[src/rtl/key_streamer.sv]
// Key byte streamer: buffers up to DEPTH key bytes, resets the validator for one
// cycle, streams bytes 0..len-1 one per clock, then captures the validator verdict.
module key_streamer #(
  parameter int              WIDTH = 8,
  parameter int              DEPTH = 32,
  parameter logic [WIDTH-1:0] FILL = 8'hEB,
  parameter int              LW    = $clog2(DEPTH) + 1
) (
  input  logic             clk,
  input  logic             reset_n,
  input  logic             wr_en,
  input  logic [WIDTH-1:0] wr_data,
  input  logic             clear,
  input  logic             start,
  input  logic [LW-1:0]    len,
  output logic [LW-1:0]    count,
  output logic             full,
  output logic             busy,
  output logic             err,
  output logic [WIDTH-1:0] out,
  output logic             vrst,
  input  logic [WIDTH-1:0] result_in,
  output logic             done,
  output logic             pass,
  output logic             fail
);
  localparam int AW = $clog2(DEPTH);

  typedef enum logic [2:0] {IDLE, ARM, SEND, FLUSH, CHECK} state_t;

  state_t           state_q, state_d;
  logic [LW-1:0]    count_q, count_d;
  logic [LW-1:0]    len_q, len_d;
  logic [AW-1:0]    idx_q, idx_d;
  logic [WIDTH-1:0] out_q, out_d;
  logic             vrst_q, vrst_d, busy_q, busy_d, full_q, full_d;
  logic             err_q, err_d, done_q, done_d, pass_q, pass_d, fail_q, fail_d;
  logic [WIDTH-1:0] mem_q [DEPTH];

  logic is_idle, start_ok, wr_fire, last_byte;

  assign is_idle   = (state_q == IDLE);
  // Length check uses the count before any same-cycle append.
  assign start_ok  = is_idle && start && (len != '0) && (len <= count_q);
  assign wr_fire   = is_idle && wr_en && !clear && !full_q;
  assign last_byte = ({1'b0, idx_q} == len_q - LW'(1));

  always_ff @(posedge clk or negedge reset_n) begin
    if (!reset_n) begin
      state_q <= IDLE;
      count_q <= '0;
      len_q   <= '0;
      idx_q   <= '0;
      out_q   <= FILL;
      vrst_q  <= 1'b1;
      busy_q  <= 1'b0;
      full_q  <= 1'b0;
      err_q   <= 1'b0;
      done_q  <= 1'b0;
      pass_q  <= 1'b0;
      fail_q  <= 1'b0;
    end else begin
      state_q <= state_d;
      count_q <= count_d;
      len_q   <= len_d;
      idx_q   <= idx_d;
      out_q   <= out_d;
      vrst_q  <= vrst_d;
      busy_q  <= busy_d;
      full_q  <= full_d;
      err_q   <= err_d;
      done_q  <= done_d;
      pass_q  <= pass_d;
      fail_q  <= fail_d;
    end
  end

  always_ff @(posedge clk) begin
    if (wr_fire) mem_q[count_q[AW-1:0]] <= wr_data;
  end

  always_comb begin
    state_d = state_q;
    count_d = count_q;
    len_d   = len_q;
    idx_d   = idx_q;
    unique case (state_q)
      IDLE: begin
        if (clear)        count_d = '0;
        else if (wr_fire) count_d = count_q + LW'(1);
        if (start_ok) begin
          len_d   = len;
          idx_d   = '0;
          state_d = ARM;
        end
      end
      // The ARM->SEND edge already drives byte 0, so ARM also advances idx.
      ARM, SEND: begin
        if (last_byte) state_d = FLUSH;
        else begin
          idx_d   = idx_q + AW'(1);
          state_d = SEND;
        end
      end
      FLUSH:   state_d = CHECK;
      CHECK:   state_d = IDLE;
      default: state_d = IDLE;
    endcase
  end

  always_comb begin
    out_d  = out_q;
    pass_d = pass_q;
    fail_d = fail_q;
    vrst_d = (state_d == ARM);
    busy_d = (state_d != IDLE);
    full_d = (count_d == LW'(DEPTH));
    err_d  = is_idle && start && !start_ok;
    done_d = (state_q == CHECK);
    unique case (state_q)
      IDLE: begin
        out_d = FILL;
        if (start_ok) begin
          pass_d = 1'b0;
          fail_d = 1'b0;
        end
      end
      ARM, SEND: out_d = mem_q[idx_q];
      FLUSH:     out_d = FILL;
      CHECK: begin
        pass_d = (result_in != '0);
        fail_d = (result_in == '0);
      end
      default: out_d = FILL;
    endcase
  end

  assign count = count_q;
  assign full  = full_q;
  assign busy  = busy_q;
  assign err   = err_q;
  assign out   = out_q;
  assign vrst  = vrst_q;
  assign done  = done_q;
  assign pass  = pass_q;
  assign fail  = fail_q;
endmodule

[config.mk]
export PLATFORM = asap7
export DESIGN_NAME = key_streamer
export DESIGN_NICKNAME = d
export VERILOG_FILES = /design/src/rtl/key_streamer.sv
export SDC_FILE = /design/constraint.sdc
export NUM_CORES = 1
export LEC_CHECK = 0
export BUFFER_PORTS_ARGS = -buffer_cell BUFx2_ASAP7_75t_R
export CORE_MARGIN = 1
export CORE_UTILIZATION = 50
export CORNER = WC
export DETAILED_ROUTE_END_ITERATION = 8
export PLACE_DENSITY_LB_ADDON = 0.3
export SLEW_MARGIN = 5
export SYNTH_ARGS = -nofsm -noshare
export SYNTH_HDL_FRONTEND = slang
export SYNTH_SLANG_ARGS = --single-unit
[constraint.sdc]
# times in ps, capacitances in fF
create_clock -name clk -period 540 [get_ports clk]
set_clock_uncertainty 20 [all_clocks]
set_input_delay 108 -clock clk [delete_from_list [all_inputs] [get_ports clk]]
set_output_delay 108 -clock clk [all_outputs]
set_load 5 [all_outputs]
# ---- Word level (Yosys, flattened, before mapping)
# Memory sizes are Yosys's and may differ from the RTL's.
# Index checks and enable logic that the tools add are counted.
dict set report totals {
  ff_bits 35
  latchBits 0
  ram_bits 256
  rom_bits 0
  input_bits 27
  elab_cells 62
  memories 1
}
dict set report classes {
  add_sub_neg 3
  mul 0
  div 0
  order_cmp 1
  n_eq_ne 9
  n_shift 0
  n_mux 15
  bitwise_logic 0
  reduce_logical 21
}
# name depth width rd rd_clocked_by_memory_dff write_ports line_no
set memory_table {}
lappend memory_table {mem_q 32 8 1 0 1 38} ;# logic [WIDTH-1:0] mem_q [DEPTH];
# cell count
set op_table {}
lappend op_table {{two-way mux 6 bit} 3}
lappend op_table {{one-hot mux 8 bit (2 select lines)} 1}
lappend op_table {{two-way mux 5 bit} 2}
lappend op_table {{one-hot mux 5 bit (2 select lines)} 1}
lappend op_table {{one-hot mux 3 bit (3 select lines)} 1}
lappend op_table {{zero test 8 bit} 1}
lappend op_table {{nonzero test 8 bit} 1}
lappend op_table {{logical AND 1 bit} 7}
lappend op_table {{adder 6 x 1 -> 6 bit, second input constant} 1}
lappend op_table {{equality test 3 x 1 -> 1 bit, second input constant} 2}
lappend op_table {{equality test 3 x 2 -> 1 bit, second input constant} 2}
lappend op_table {{equality test 5 x 6 -> 1 bit} 1}
lappend op_table {{equality test 6 bit, second input constant} 1}
lappend op_table {{<= comparator 6 bit} 1}
lappend op_table {{nonzero test 6 bit} 1}
lappend op_table {{subtractor 6 x 1 -> 6 bit, second input constant} 1}
lappend op_table {{adder 5 x 1 -> 5 bit, second input constant} 1}
lappend op_table {{two-way mux 1 bit} 4}
lappend op_table {{one-hot mux 1 bit (2 select lines)} 2}
lappend op_table {{AND reduction 2 bit} 2}
lappend op_table {{nonzero test 2 bit} 2}
lappend op_table {{equality test 3 bit, second input constant} 1}
lappend op_table {{zero test 1 bit} 3}
lappend op_table {{zero test 3 bit} 1}
lappend op_table {{other kinds (6)} 6}

# ---- Logic depth before layout (Yosys ltp)
# Gate-level depths: netlist of the first run.
dict set report depth {
  ltp_word 8
  depth_mapped 10
  ltp_nobuf 6
}

# ---- Worst setup path before layout of the first run
# Ideal clock, no wire load.
dict set report synth_timing {
  path_type {register -> register}
  startpoint {register idx_q[1]}
  endpoint {register out_q[4] (netlist: out[4])}
  t_arrival_ps 446.6
  required_ps 481.5
  slack_ps 35.0
  path_stages_with_launch 9
  n_path_buf 2
  period_less_slack_ps 505.0
  path_cell_list {DFFASRHQNx1 -> INVx1 -> BUFx2 -> BUFx2 -> AND3x1 -> OR4x1 -> OA211x2 -> OA33x2 -> OAI21x1}
}
dict set report synth_via {
  elab_chain_cells 2
}
# element line_no
set synth_rtl {}
lappend synth_rtl {{from (decl)} 34} ;# logic [AW-1:0] idx_q, idx_d;
lappend synth_rtl {{from (signal assigned)} 66} ;# idx_q <= idx_d;
lappend synth_rtl {{memory read (32 x 8 bit)} -}
lappend synth_rtl {{one-hot mux 8 bit (2 select lines)} 120} ;# unique case (state_q)
lappend synth_rtl {{to (signal assigned)} 67} ;# out_q <= out_d;
lappend synth_rtl {{to (decl)} 35} ;# logic [WIDTH-1:0] out_q, out_d;
# Every way passes these cells.
# A chain may end at the register's enable or synchronous reset.

# ---- Worst setup path in the final report of the first run
dict set report layout_timing {
  startpoint {register idx_q[0]}
  endpoint {register out_q[2] (netlist: out[2])}
}
# Same word-level chain as after synthesis.

==> reports/results.env, run 1 <==
SYNTHFLOPTYPE='DFFHQNx1_ASAP7_75t_R'
FINAL_AREA_UM2=220
SYNTH_CELL_TYPES=47
DIE_WIDTH_UM=22.4
GRT_SETUP_UNREPAIRED='false'
SYNTHMOSTINSTANTIATEDCELL='DFFHQNx1_ASAP7_75t_R'
MIN_PATH_CELLS=4
CRITICALPATHCATEGORY='register to register'
REPORT.POWER.TOTAL_mW=1.65
R2R_SETUP_SLACK_PS=8
CTS_MAX_LEVEL=2
NUMCTSBUFFERS=37
CRIT_PATH_CELL_TRACE='BUFx6f > BUFx6f > AND2x2 > AO21x1 > AO211x2 > OA211x2 > OA33x2 > OAI21x1'
SYNTH-SEQ-CELLS=291
POST_ROUTE_CELLS_DRIVE_ABOVE_1_SHARE_PCT=28.0
TIMING.CRITICAL_PATH.SLOWEST_CELL_DELAY_PS=99
VIA_PER_INST=7.63
GROUTE.USAGE.OVERALL_PCT=10.5
DESIGN.DIE.AREA_UM2=502
SYNTH_TOP_CELLS_BY_AREA='DFFHQNx1_ASAP7_75t_R, AO21x1_ASAP7_75t_R, NOR2x1_ASAP7_75t_R'
FIN_UTIL_PCT=53.3
CRITICAL_PATH.ENDPOINT_TYPE='register'
CRIT_TOP_CELL='BUFx6f_ASAP7_75t_R'
NUMBER_OF_WARNINGS_ISSUED_BY_YOSYS=1
STATUS='complete, no violations'
CLOCKBUFFERDEPTH=3
FILLCELLCOUNT=2058
ROUTED_WIRE_LENGTH_PER_INSTANCE_UM=2.44
GLOBALPLACE.CONGESTION=0.586
SYNTH_LARGEST_AREA_CELL='DFFHQNx1_ASAP7_75t_R'
SYN_INST=1569
AREA_DELTA_SYNTH_FINAL_PCT=5.61
NUMBER_OF_GLOBAL_ROUTE_VIAS_BEFORE_REPAIR=12400
NETLIST.AREA_LEADER.SHARE_PCT=35.9
CORE_AREA_UM2=412
AVGSYNTHCELLAREA_UM2=0.133
CLOCK_SINK_COUNT=291
MIN_PERIOD_PS=532
GRT_FIRST_PASS_WIRELENGTH_MM=6.74
PORT-BUFFER-COUNT=47
YS_ASYNC_SR_FRACTION_PCT=12.0
GLOBALROUTE.TOTALOVERFLOW=0
STARTING_DENSITY_PCT=50.5
SYNTH_SEQ_AREA_SHARE_PCT=42.3
DP_HPWL_MM=2.89
PLACED_CELLS=1725
DETAILEDROUTE.FIRSTPASSITERATIONCOUNT=6
FINALCRITPERIODSHARE_PCT=98.5
REPORT.FINAL.SETUP_VIOL=0
CPLARGESTDELAYFAMILY='compound AO/OA/AOI/OAI gates'
CLOCK_TREE.ROOT_CELL='BUFx4_ASAP7_75t_R'
NUMBER_OF_MAX_CAPACITANCE_VIOLATIONS_REPORTED=0
ROUTED.TOP_LAYER='M5'
FINALSETUPTNS_PS=0
SEQ_AREA_UM2=87.9
CORE.ROWCOUNT=75
LAYOUTNONFILLERINSTCOUNT=1804
MAX_SLEW.WORST_PIN.SLEW_PS=223
CRITICAL_PATH.N_BUFFERS_INVERTERS=2
DETAIL-ROUTE-ANTENNA-NETS=0
CELL_AREA_AFTER_PLACEMENT_UM2=209
SLEW_VIOL_FINAL=0
MAXIMUM_NUMBER_OF_PINS_ON_ONE_NET_BEFORE_GLOBAL_ROUTE_REPAIR=50
WL_M2_MM=1.81
CRIT-REG2REG-LAUNCH='idx_q[0]$_DFFE_PN0P_'
WORSTHOLDPATHTYPE='input port to register'
WORST_SETUP_HOLD_PATH_CLK_SLEW_PS=22
CLK-INSERTION-DELAY-LATE_PS=144
MULTIINPUTGATEAREA_UM2=102
MIN-DELAY-START='result_in[2]'
ANTENNA_CELLS_INSERTED=0
M3WIRELENGTH_MM=2.04
POWER.DENSITY_CELL_AREA_nW_PER_UM2=7520
SLOWEST_STAGE='DFFASRHQNx1_ASAP7_75t_R'
SYNTH_COMMON_CELLS='DFFHQNx1_ASAP7_75t_R, AO21x1_ASAP7_75t_R, NOR2x1_ASAP7_75t_R'
MAX_FREQ_GHz=1.88
TIMING.CRITICAL_PATH.FANOUT_MAX=30
CRITICAL_PATH_REQUIRED_PS=626
FINALHOLDVIOLATIONS=0
CRITICAL_PATH.REG2REG.ENDPOINT='out[2]$_DFFE_PN0N_'
LEAKAGE_nW=2680
NETLIST_AREA_UM2=208
IOS=48
WORST_REG_TO_REG_CELLS=8
DETAILEDROUTE.FIRSTITERATIONVIOLATIONS=321
PEAKVDDDROP_V=0.00271
VIA_COUNT=13800
DIE_H_UM=22.4
DRCVIOLATIONCOUNT=0
TIMING.MAX_SLEW.REL_SLACK_PCT=30.2
FINALNETCOUNT=1656
TRITONCTS='done'
WORSTHOLDENDPOINT='fail$_DFFE_PN0P_'
WL_M4_UM=454
FINALWIRELENGTH_MM=4.40
WORST_SETUP_PATH_START_KIND='register'
CP.ARRIVAL_PS=618
==> state kept, by name, indices dropped and copies added (netlist names) <==
signal   count
done         1
pass         1
mem_q      256
busy         1
idx_q        5
out          8
err          1
state_q      3
count        6
vrst         1
len_q        6
fail         1
full         1
==> area by class of cell <==
class                   instances  share of cell area (%)
clock buffers                  61                    4.05
clock inverters                 3                  0.0995
inverters                     116                    2.34
multi-input cells            1035                    46.4
flip-flops and latches        291                    40.0
well taps                     150                    1.99
tie cells                      35                   0.697
repair buffers                113                    4.35
==> logic make-up after synthesis <==
group | count (synthesis) | synth area share (%)
other | 1 | 0.0210
AOI/OAI and AO/OA | 477 | 23.6
DFF | 291 | 42.3
xor gates and xnor gates | 15 | 1.16
buffers and inverters | 242 | 8.66
and+or+nand+nor | 543 | 24.3
==> cells in the final DEF, fill, tap and decap left out, drive strengths merged <==
cell type  count
AO32           1
OA31           2
OAI21         22
AO211          2
OAI22          4
AOI22          1
XNOR2          7
AND4          11
AO31           1
OA211        117
INV          119
NAND3          2
AOI21          2
DFFHQN       256
AOI211         2
TIEHI         35
AND3          22
AND2          62
OA221          2
OA21          36
AO22           7
BUF          174
AO221          9
OA33           2
XOR2           8
NOR2         235
AO21         267
OR2           12
OR4            9
OR3           53
DFFASRHQN     35
OR5            3
NAND2        129
NOR3           2
AND5           3
==> metrics by stage <==
stage	setup slack [ps]	hold WS, ps
after floorplan	35.0	45.2
after global placement	18.4	73.6
after detailed placement	15.4	73.3
after CTS	5.49	7.13
after global routing	1.32	1.56
final	8.06	14.0
==> worst max-delay path by stage <==
stage	cells after the start	endpoint	slack [ps]	start
after global placement	6	out[2]$_DFFE_PN0N_	18	idx_q[1]$_DFFE_PN0P_
after global routing	5	out[5]$_DFFE_PN1N_	1	idx_q[3]$_DFFE_PN0P_
after detailed placement	6	out[4]$_DFFE_PN0N_	15	idx_q[1]$_DFFE_PN0P_
after CTS	4	count[2]	5	count[2]$_DFF_PN0_
final	8	out[2]$_DFFE_PN0N_	8	idx_q[0]$_DFFE_PN0P_
after floorplan	8	out[4]$_DFFE_PN0N_	35	idx_q[1]$_DFFE_PN0P_
==> power breakdown <==
group	switching [mW]	internal, mW	leakage, nW
Combinational	0.331	0.300	1590
Sequential	0.0349	0.567	927
Clock	0.178	0.237	164
==> layer usage <==
| metal | global-route usage, % | up-vias |
|---|---|---|
| M7 | 0 | - |
| M6 | 0 | 0 |
| M5 | 2.12 | 0 |
| M4 | 2.46 | 82 |
| M3 | 20.2 | 757 |
| M2 | 26.5 | 7575 |
| M1 | - | 5351 |
==> tightest hold or removal path, delay by kind of cell <==
family,cells,cell delay [ps]
AND/OR/NAND/NOR,2,45
buffers and inverters,1,19
AO/OA/AOI/OAI,1,28
==> repair_timing <==
action,CTS,global route
hold buffers,13,0
setup endpoints to repair,1,7
resized for setup,1,9
hold endpoints to repair,45,0
cloned,0,0
setup buffers,1,1
Power figures use the tool's default switching activity.
==> run 2, diff against run 1 <==
==> config.mk (replaced) <==
export PLATFORM = asap7
export DESIGN_NAME = key_streamer
export DESIGN_NICKNAME = d
export VERILOG_FILES = /design/src/rtl/key_streamer.sv
export SDC_FILE = /design/constraint.sdc
export NUM_CORES = 1
export LEC_CHECK = 0
export CORE_MARGIN = 1
export CORE_UTILIZATION = 50
export CORNER = WC
export DETAILED_ROUTE_END_ITERATION = 8
export DONT_BUFFER_PORTS = 1
export PLACE_DENSITY_LB_ADDON = 0.3
export SYNTH_ARGS = -nofsm -noshare
export SYNTH_HDL_FRONTEND = slang
export SYNTH_SLANG_ARGS = --single-unit
==> reports/results.env, run 2 (synthesis results as in run 1) <==
GRT_UTIL_M4_PCT=2.78  # +0.32 points
CRIT-REG2REG-LAUNCH='idx_q[0]$_DFFE_PN0P_'
POWER.DENSITY_CELL_AREA_nW_PER_UM2=7680  # +2.2%
AREA_DELTA_SYNTH_FINAL_PCT=5.73
GROUTE.USAGE.OVERALL_PCT=10.7  # +0.16 points
GLOBALROUTEM2UTIL_PCT=27.0  # +0.48 points
REPORT.FINAL.SETUP_VIOL=0  # unchanged
VIA_COUNT=14000  # +1.6%
MAX_FFS_PER_REGISTER=256  # unchanged
ANTENNA_CELLS_INSERTED=0  # unchanged
NUMCTSBUFFERS=38  # +2.7%
NUMBER_OF_GLOBAL_ROUTE_VIAS_BEFORE_REPAIR=12200  # -1.5%
CLOCK_POWER_SHARE_PCT=26.4  # +1.2 points
FINALNETCOUNT=1644  # -0.72%
MIN-DELAY-START='result_in[0]'
CTS_MAX_LEVEL=2  # unchanged
NUMBER_OF_MAX_CAPACITANCE_VIOLATIONS_REPORTED=0  # unchanged
FINALHOLDVIOLATIONS=0  # unchanged
DP_HPWL_MM=2.92  # +0.83%
DETAILEDROUTE.FIRSTPASSITERATIONCOUNT=4  # -2
MIN_PERIOD_PS=531  # -1.15 ps
CLOCK_TREE.ROOT_CELL='BUFx4_ASAP7_75t_R'
DETAIL-ROUTE-ANTENNA-NETS=0  # unchanged
PLACED_CELLS=1681  # -2.6%
CLOCK_SINK_COUNT=291  # unchanged
PEAKVDDDROP_V=0.00358  # +32%
CRITICAL_PATH_REQUIRED_PS=652  # +26 ps
REPORT.POWER.TOTAL_mW=1.69  # +2.3%
LAYOUT_COMMON_CELLS='DFFHQNx1_ASAP7_75t_R, AO21x1_ASAP7_75t_R, NOR2x1_ASAP7_75t_R'
SHARE_COMB_OF_TOTAL_POWER_PCT=37.9  # -0.4 points
ROUTED_WIRE_LENGTH_PER_INSTANCE_UM=2.50  # +2.6%
CRITICALPATHCATEGORY='register to register'
MAXIMUM_NUMBER_OF_PINS_ON_ONE_NET_BEFORE_GLOBAL_ROUTE_REPAIR=36  # -28%
TRITONCTS='done'
GLOBAL_ROUTE.PEAK_USAGE_LAYER='M2'
DIE_H_UM=22.4  # unchanged
LAYOUTNONFILLERINSTCOUNT=1796  # -0.44%
POST_ROUTE_CELLS_DRIVE_ABOVE_1_SHARE_PCT=27.8  # -0.23 points
DESIGN.DIE.AREA_UM2=502  # unchanged
VIA_PER_INST=7.79  # +2.1%
CLK-INSERTION-DELAY-LATE_PS=145  # about the same
LEAKAGE_nW=2680  # +0.12%
WORST_SETUP_PATH_START_KIND='register'
MAX_SLEW.WORST_PIN.SLEW_PS=217  # -6.50 ps
DETAILEDROUTE.FIRSTITERATIONVIOLATIONS=287  # -11%
WORSTSETUPSTARTPOINT='idx_q[0]$_DFFE_PN0P_'
FINALCRITPERIODSHARE_PCT=98.3  # -0.21 points
GLOBALPLACE.CONGESTION=0.585  # -0.26%
IOS=48  # unchanged
WORST_SETUP_HOLD_PATH_CLK_SLEW_PS=22  # about the same
GRT_FIRST_PASS_WIRELENGTH_MM=6.80  # +0.86%
FINALSETUPTNS_PS=0  # unchanged
MULTIINPUTGATEAREA_UM2=102  # unchanged
FINALWIRELENGTH_MM=4.49  # +2.2%
STATUS='complete, no violations'
STARTING_DENSITY_PCT=50.5  # unchanged
P_SW_SHARE_PCT=32.8  # -0.17 points
FILLCELLCOUNT=2028  # -1.5%
TIMING.CRITICAL_PATH.FANOUT_MAX=30  # unchanged
MOSTFREQUENTLAYOUTCELL='DFFHQNx1_ASAP7_75t_R'
CORE_AREA_UM2=412  # unchanged
M3_USAGE_PCT=20.0  # -0.21 points
P_SW_uW=554  # +1.8%
GRT_SETUP_UNREPAIRED='false'
DRCVIOLATIONCOUNT=0  # unchanged
TIMING.MAX_SLEW.REL_SLACK_PCT=32.2  # +2.0 points
WORSTHOLDPATHTYPE='input port to register'
GLOBALROUTE.TOTALOVERFLOW=0  # unchanged
POWER_REPORT.INTERNAL_TOTAL_mW=1.13  # +2.6%
CP.ARRIVAL_PS=642  # +24 ps
CLOCKBUFFERDEPTH=3  # unchanged
PORT-BUFFER-COUNT=0  # -100%
SLEW_VIOL_FINAL=0  # unchanged
CRITICAL_PATH.ENDPOINT_TYPE='register'
CORE.ROWCOUNT=75  # unchanged
SEQ_POWER_SHARE_PCT=35.7  # -0.8 points
SEQ_AREA_UM2=87.9  # unchanged
DIE_WIDTH_UM=22.4  # unchanged
MAX_FREQ_GHz=1.88  # +0.22%
run 2: cell types whose count changed in the layout (fill, tap and decap cells not counted):
cell                 previous run  this run
BUFx5_ASAP7_75t_R               1         0
BUFx10_ASAP7_75t_R              3         6
INVx1_ASAP7_75t_R             112       110
BUFx12f_ASAP7_75t_R             1         0
BUFx2_ASAP7_75t_R              93        79
BUFx4f_ASAP7_75t_R             12        11
BUFx6f_ASAP7_75t_R             11        18
INVx2_ASAP7_75t_R               3         5
BUFx8_ASAP7_75t_R              34        36
BUFx3_ASAP7_75t_R              14        11
run 2: final timing paths:
check	endpoint	slack (ps)	depth (start not counted)
worst max register to register	out[5]$_DFFE_PN1N_	9	8
worst max-delay path	out[5]$_DFFE_PN1N_	9	8
worst min-delay path	fail$_DFFE_PN0P_	10	4
min in group asynchronous	state_q[1]$_DFF_PN0_	16	4
max in group asynchronous	out[1]$_DFFE_PN1N_	412	4
worst min register to register	pass$_DFFE_PN0P_	75	1
run 2: final cells by class:
cell class                      count  share of cell area (%)
Sequential cell                   291                    40.0
Inverter                          116                    2.35
Tie cell                           35                   0.696
Timing Repair Buffer              100                    4.04
Clock inverter                      3                  0.0994
Tap cell                          150                    1.99
Multi-Input combinational cell   1035                    46.4
Clock buffer                       66                    4.44
run 2: routing by layer:
| layer | wire, µm | vias up |
|---|---|---|
| M1 | - | 5331 |
| M2 | 1840 | 7705 |
| M3 | 2050 | 873 |
| M4 | 498 | 82 |
| M5 | 104 | 0 |
| M6 | 0 | 0 |
| M7 | 0 | - |
run 2: power by group through the flow:
stage / sequential [mW] / clock (mW) / combinational, mW
global placement: 0.619 / 0 / 0.611
global route: 0.606 / 0.468 / 0.665
finish: 0.604 / 0.446 / 0.640
detailed placement: 0.620 / 0 / 0.613
CTS: 0.604 / 0.448 / 0.632
floorplan: 0.613 / 0 / 0.550
run 2: metrics by stage:
step	worst slack (ps)	area (µm²)	hold slack, ps	util, %
floorplan	35.0	210	45.2	-
global placement	20.9	206	48.9	50.0
detailed placement	18.2	206	48.6	50.0
CTS	0.326	219	0.199	53.1
global route	1.25	220	0.252	53.3
finish	9.21	220	10.5	53.3
run 2: worst max-delay path: stages (launching register included):
cell                     delay [ps]
DFFASRHQNx1_ASAP7_75t_R          99
BUFx6f_ASAP7_75t_R               48
BUFx6f_ASAP7_75t_R               54
NAND2x1_ASAP7_75t_R              19
OA211x2_ASAP7_75t_R              56
OR3x1_ASAP7_75t_R                46
OA211x2_ASAP7_75t_R              58
OR3x1_ASAP7_75t_R                47
OA211x2_ASAP7_75t_R              56
run 2: timing repair:
item	CTS	global route
endpoints found under the hold margin	301	4
setup buffers	1	5
hold buffers	36	4
endpoints found under the setup margin	1	8
==> run 3, diff against run 2 <==
--- a/config.mk
+++ b/config.mk
@@ -11,6 +11,7 @@
 export DETAILED_ROUTE_END_ITERATION = 8
 export DONT_BUFFER_PORTS = 1
 export PLACE_DENSITY_LB_ADDON = 0.3
+export RECOVER_POWER = 50
 export SYNTH_ARGS = -nofsm -noshare
 export SYNTH_HDL_FRONTEND = slang
 export SYNTH_SLANG_ARGS = --single-unit
==> reports/results.env, run 3 (synthesis results as in run 1) <==
LAYOUT_COMMON_CELLS='DFFHQNx1_ASAP7_75t_R, AO21x1_ASAP7_75t_R, NOR2x1_ASAP7_75t_R'
STARTING_DENSITY_PCT=50.5  # unchanged
TRITONCTS='done'
MAX_FREQ_GHz=1.88  # about the same
NUMBER_OF_MAX_CAPACITANCE_VIOLATIONS_REPORTED=0  # unchanged
MAX_FFS_PER_REGISTER=256  # unchanged
FINALCRITPERIODSHARE_PCT=98.3  # about the same
GLOBALROUTE.TOTALOVERFLOW=0  # unchanged
CORE_AREA_UM2=412  # unchanged
LEAKAGE_nW=2650  # -1.0%
DETAIL-ROUTE-ANTENNA-NETS=0  # unchanged
CRIT_PATH_CELL_TRACE='BUFx6f > BUFx6f > NAND2x1 > OA211x2 > OR3x1 > OA211x2 > OR3x1 > OA211x2'
CPLARGESTDELAYFAMILY='compound AO/OA/AOI/OAI gates'
CTS_MAX_LEVEL=2  # unchanged
TIMING.CRITICAL_PATH.FANOUT_MAX=30  # unchanged
DETAILEDROUTE.FIRSTITERATIONVIOLATIONS=274  # -4.5%
NUMBER_OF_GLOBAL_ROUTE_VIAS_BEFORE_REPAIR=12200  # unchanged
ROUTED_WIRE_LENGTH_PER_INSTANCE_UM=2.50  # about the same
DP_HPWL_MM=2.92  # unchanged
FINALWIRELENGTH_MM=4.50  # about the same
GLOBALPLACE.CONGESTION=0.585  # unchanged
CRITICALPATHCATEGORY='register to register'
FILLCELLCOUNT=2042  # +0.69%
VIA_COUNT=14000  # +0.19%
ANTENNA_CELLS_INSERTED=0  # unchanged
CORE.ROWCOUNT=75  # unchanged
DETAILEDROUTE.FIRSTPASSITERATIONCOUNT=4  # unchanged
WORST_SETUP_PATH_START_KIND='register'
DIE_H_UM=22.4  # unchanged
DIE_WIDTH_UM=22.4  # unchanged
REPORT.POWER.TOTAL_mW=1.69  # about the same
DESIGN.DIE.AREA_UM2=502  # unchanged
VIA_PER_INST=7.80  # +0.19%
PORT-BUFFER-COUNT=0  # unchanged
SEQ_AREA_UM2=87.9  # unchanged
CRITICAL_PATH_REQUIRED_PS=652  # about the same
GRT_FIRST_PASS_WIRELENGTH_MM=6.80  # unchanged
MAXIMUM_NUMBER_OF_PINS_ON_ONE_NET_BEFORE_GLOBAL_ROUTE_REPAIR=36  # unchanged
CRITICAL_PATH.N_BUFFERS_INVERTERS=2  # unchanged
MULTIINPUTGATEAREA_UM2=102  # -0.26%
TIMING.CRITICAL_PATH.SLOWEST_CELL_DELAY_PS=99  # about the same
CLK-INSERTION-DELAY-LATE_PS=145  # about the same
POWER.DENSITY_CELL_AREA_nW_PER_UM2=7700  # +0.20%
CP.ARRIVAL_PS=642  # about the same
FINALNETCOUNT=1644  # unchanged
CRIT_TOP_CELL='OA211x2_ASAP7_75t_R'
STATUS='complete, no violations'
FINALHOLDVIOLATIONS=0  # unchanged
IOS=48  # unchanged
TIMING.MAX_SLEW.REL_SLACK_PCT=11.4  # -21 points
PEAKVDDDROP_V=0.00358  # about the same
WORST_SETUP_HOLD_PATH_CLK_SLEW_PS=22  # about the same
DRCVIOLATIONCOUNT=0  # unchanged
CRITICAL_PATH.ENDPOINT_TYPE='register'
MIN_PERIOD_PS=531  # -0.0962 ps
GROUTE.USAGE.OVERALL_PCT=10.7  # unchanged
SLOWEST_STAGE='DFFASRHQNx1_ASAP7_75t_R'
CLOCK_SINK_COUNT=291  # unchanged
GRT_SETUP_UNREPAIRED='false'
AREA_DELTA_SYNTH_FINAL_PCT=5.47
FINALSETUPTNS_PS=0  # unchanged
CLOCKBUFFERDEPTH=3  # unchanged
CLOCK_TREE.ROOT_CELL='BUFx4_ASAP7_75t_R'
POST_ROUTE_CELLS_DRIVE_ABOVE_1_SHARE_PCT=27.6  # -0.18 points
WORSTHOLDPATHTYPE='input port to register'
MOSTFREQUENTLAYOUTCELL='DFFHQNx1_ASAP7_75t_R'
MAX_SLEW.WORST_PIN.SLEW_PS=284  # +66.8 ps
REPORT.FINAL.SETUP_VIOL=0  # unchanged
NUMCTSBUFFERS=38  # unchanged
SLEW_VIOL_FINAL=0  # unchanged
## run 3: changes by cell type in the layout (fill, tap and decap cells not counted), moves of 2 or more
cell                previous run  this run
AND2x4_ASAP7_75t_R             8        16
AND4x2_ASAP7_75t_R             4         2
AND4x1_ASAP7_75t_R             7         9
BUFx3_ASAP7_75t_R             11         9
BUFx2_ASAP7_75t_R             79        84
AND2x6_ASAP7_75t_R            12         4
BUFx6f_ASAP7_75t_R            18        15
## run 3: worst reg2reg max path: stages, from the launching register on
cell and delay [ps]:
DFFASRHQNx1_ASAP7_75t_R 99, BUFx6f_ASAP7_75t_R 48, BUFx6f_ASAP7_75t_R 59, NAND2x1_ASAP7_75t_R 27, OA211x2_ASAP7_75t_R 56, OR3x1_ASAP7_75t_R 46
OA211x2_ASAP7_75t_R 58, OR3x1_ASAP7_75t_R 48, OA211x2_ASAP7_75t_R 57
## run 3: layout make-up
class	count	area share, %
multi-input cells	1035	46.4
flip-flops and latches	291	40.1
clock buffers	66	4.45
repair buffers	100	3.94
inverters	116	2.35
well taps	150	1.99
tie cells	35	0.698
clock inverters	3	0.0997
## run 3: timing repair
item / 4_1_cts / 5_1_grt
setup endpoints to repair: 1 / 8
setup buffers: 1 / 5
hold buffers: 36 / 4
hold endpoints to repair: 301 / 4
## run 3: worst paths after layout
path | slack (ps) | from | cells after the start | end
max | 9 | idx_q[0]$_DFFE_PN0P_ | 8 | out[5]$_DFFE_PN1N_
min | 10 | result_in[0] | 4 | fail$_DFFE_PN0P_
max reg2reg | 9 | idx_q[0]$_DFFE_PN0P_ | 8 | out[5]$_DFFE_PN1N_
min reg2reg | 75 | pass$_DFFE_PN0P_ | 1 | pass$_DFFE_PN0P_
max in group asynchronous | 297 | reset_n | 4 | out[1]$_DFFE_PN1N_
min in group asynchronous | 78 | reset_n | 4 | state_q[1]$_DFF_PN0_
## run 3: routing by layer
metal | global-route usage [%] | routed length [µm]
M2 | 27.0 | 1840
M3 | 20.0 | 2060
M4 | 2.78 | 499
M5 | 2.43 | 104
M6 | 0 | 0
M7 | 0 | 0
## run 3: per-stage QoR
step                cells  instance area (µm²)  utilization [%]  worst slack, ps  hold slack [ps]
finish               1796                  219             53.2             9.30             10.5
global route         1796                  219             53.2             1.25            0.252
CTS                  1787                  219             53.1            0.326            0.199
detailed placement   1681                  206             50.0             18.2             48.6
global placement     1681                  206             50.0             20.9             48.9
floorplan            1603                  210                -             35.0             45.2
## run 3: report_power, final
| group | internal [mW] | switching [mW] | leakage [nW] |
|---|---|---|---|
| Sequential | 0.568 | 0.0355 | 927 |
| Clock | 0.261 | 0.184 | 181 |
| Combinational | 0.303 | 0.334 | 1550 |
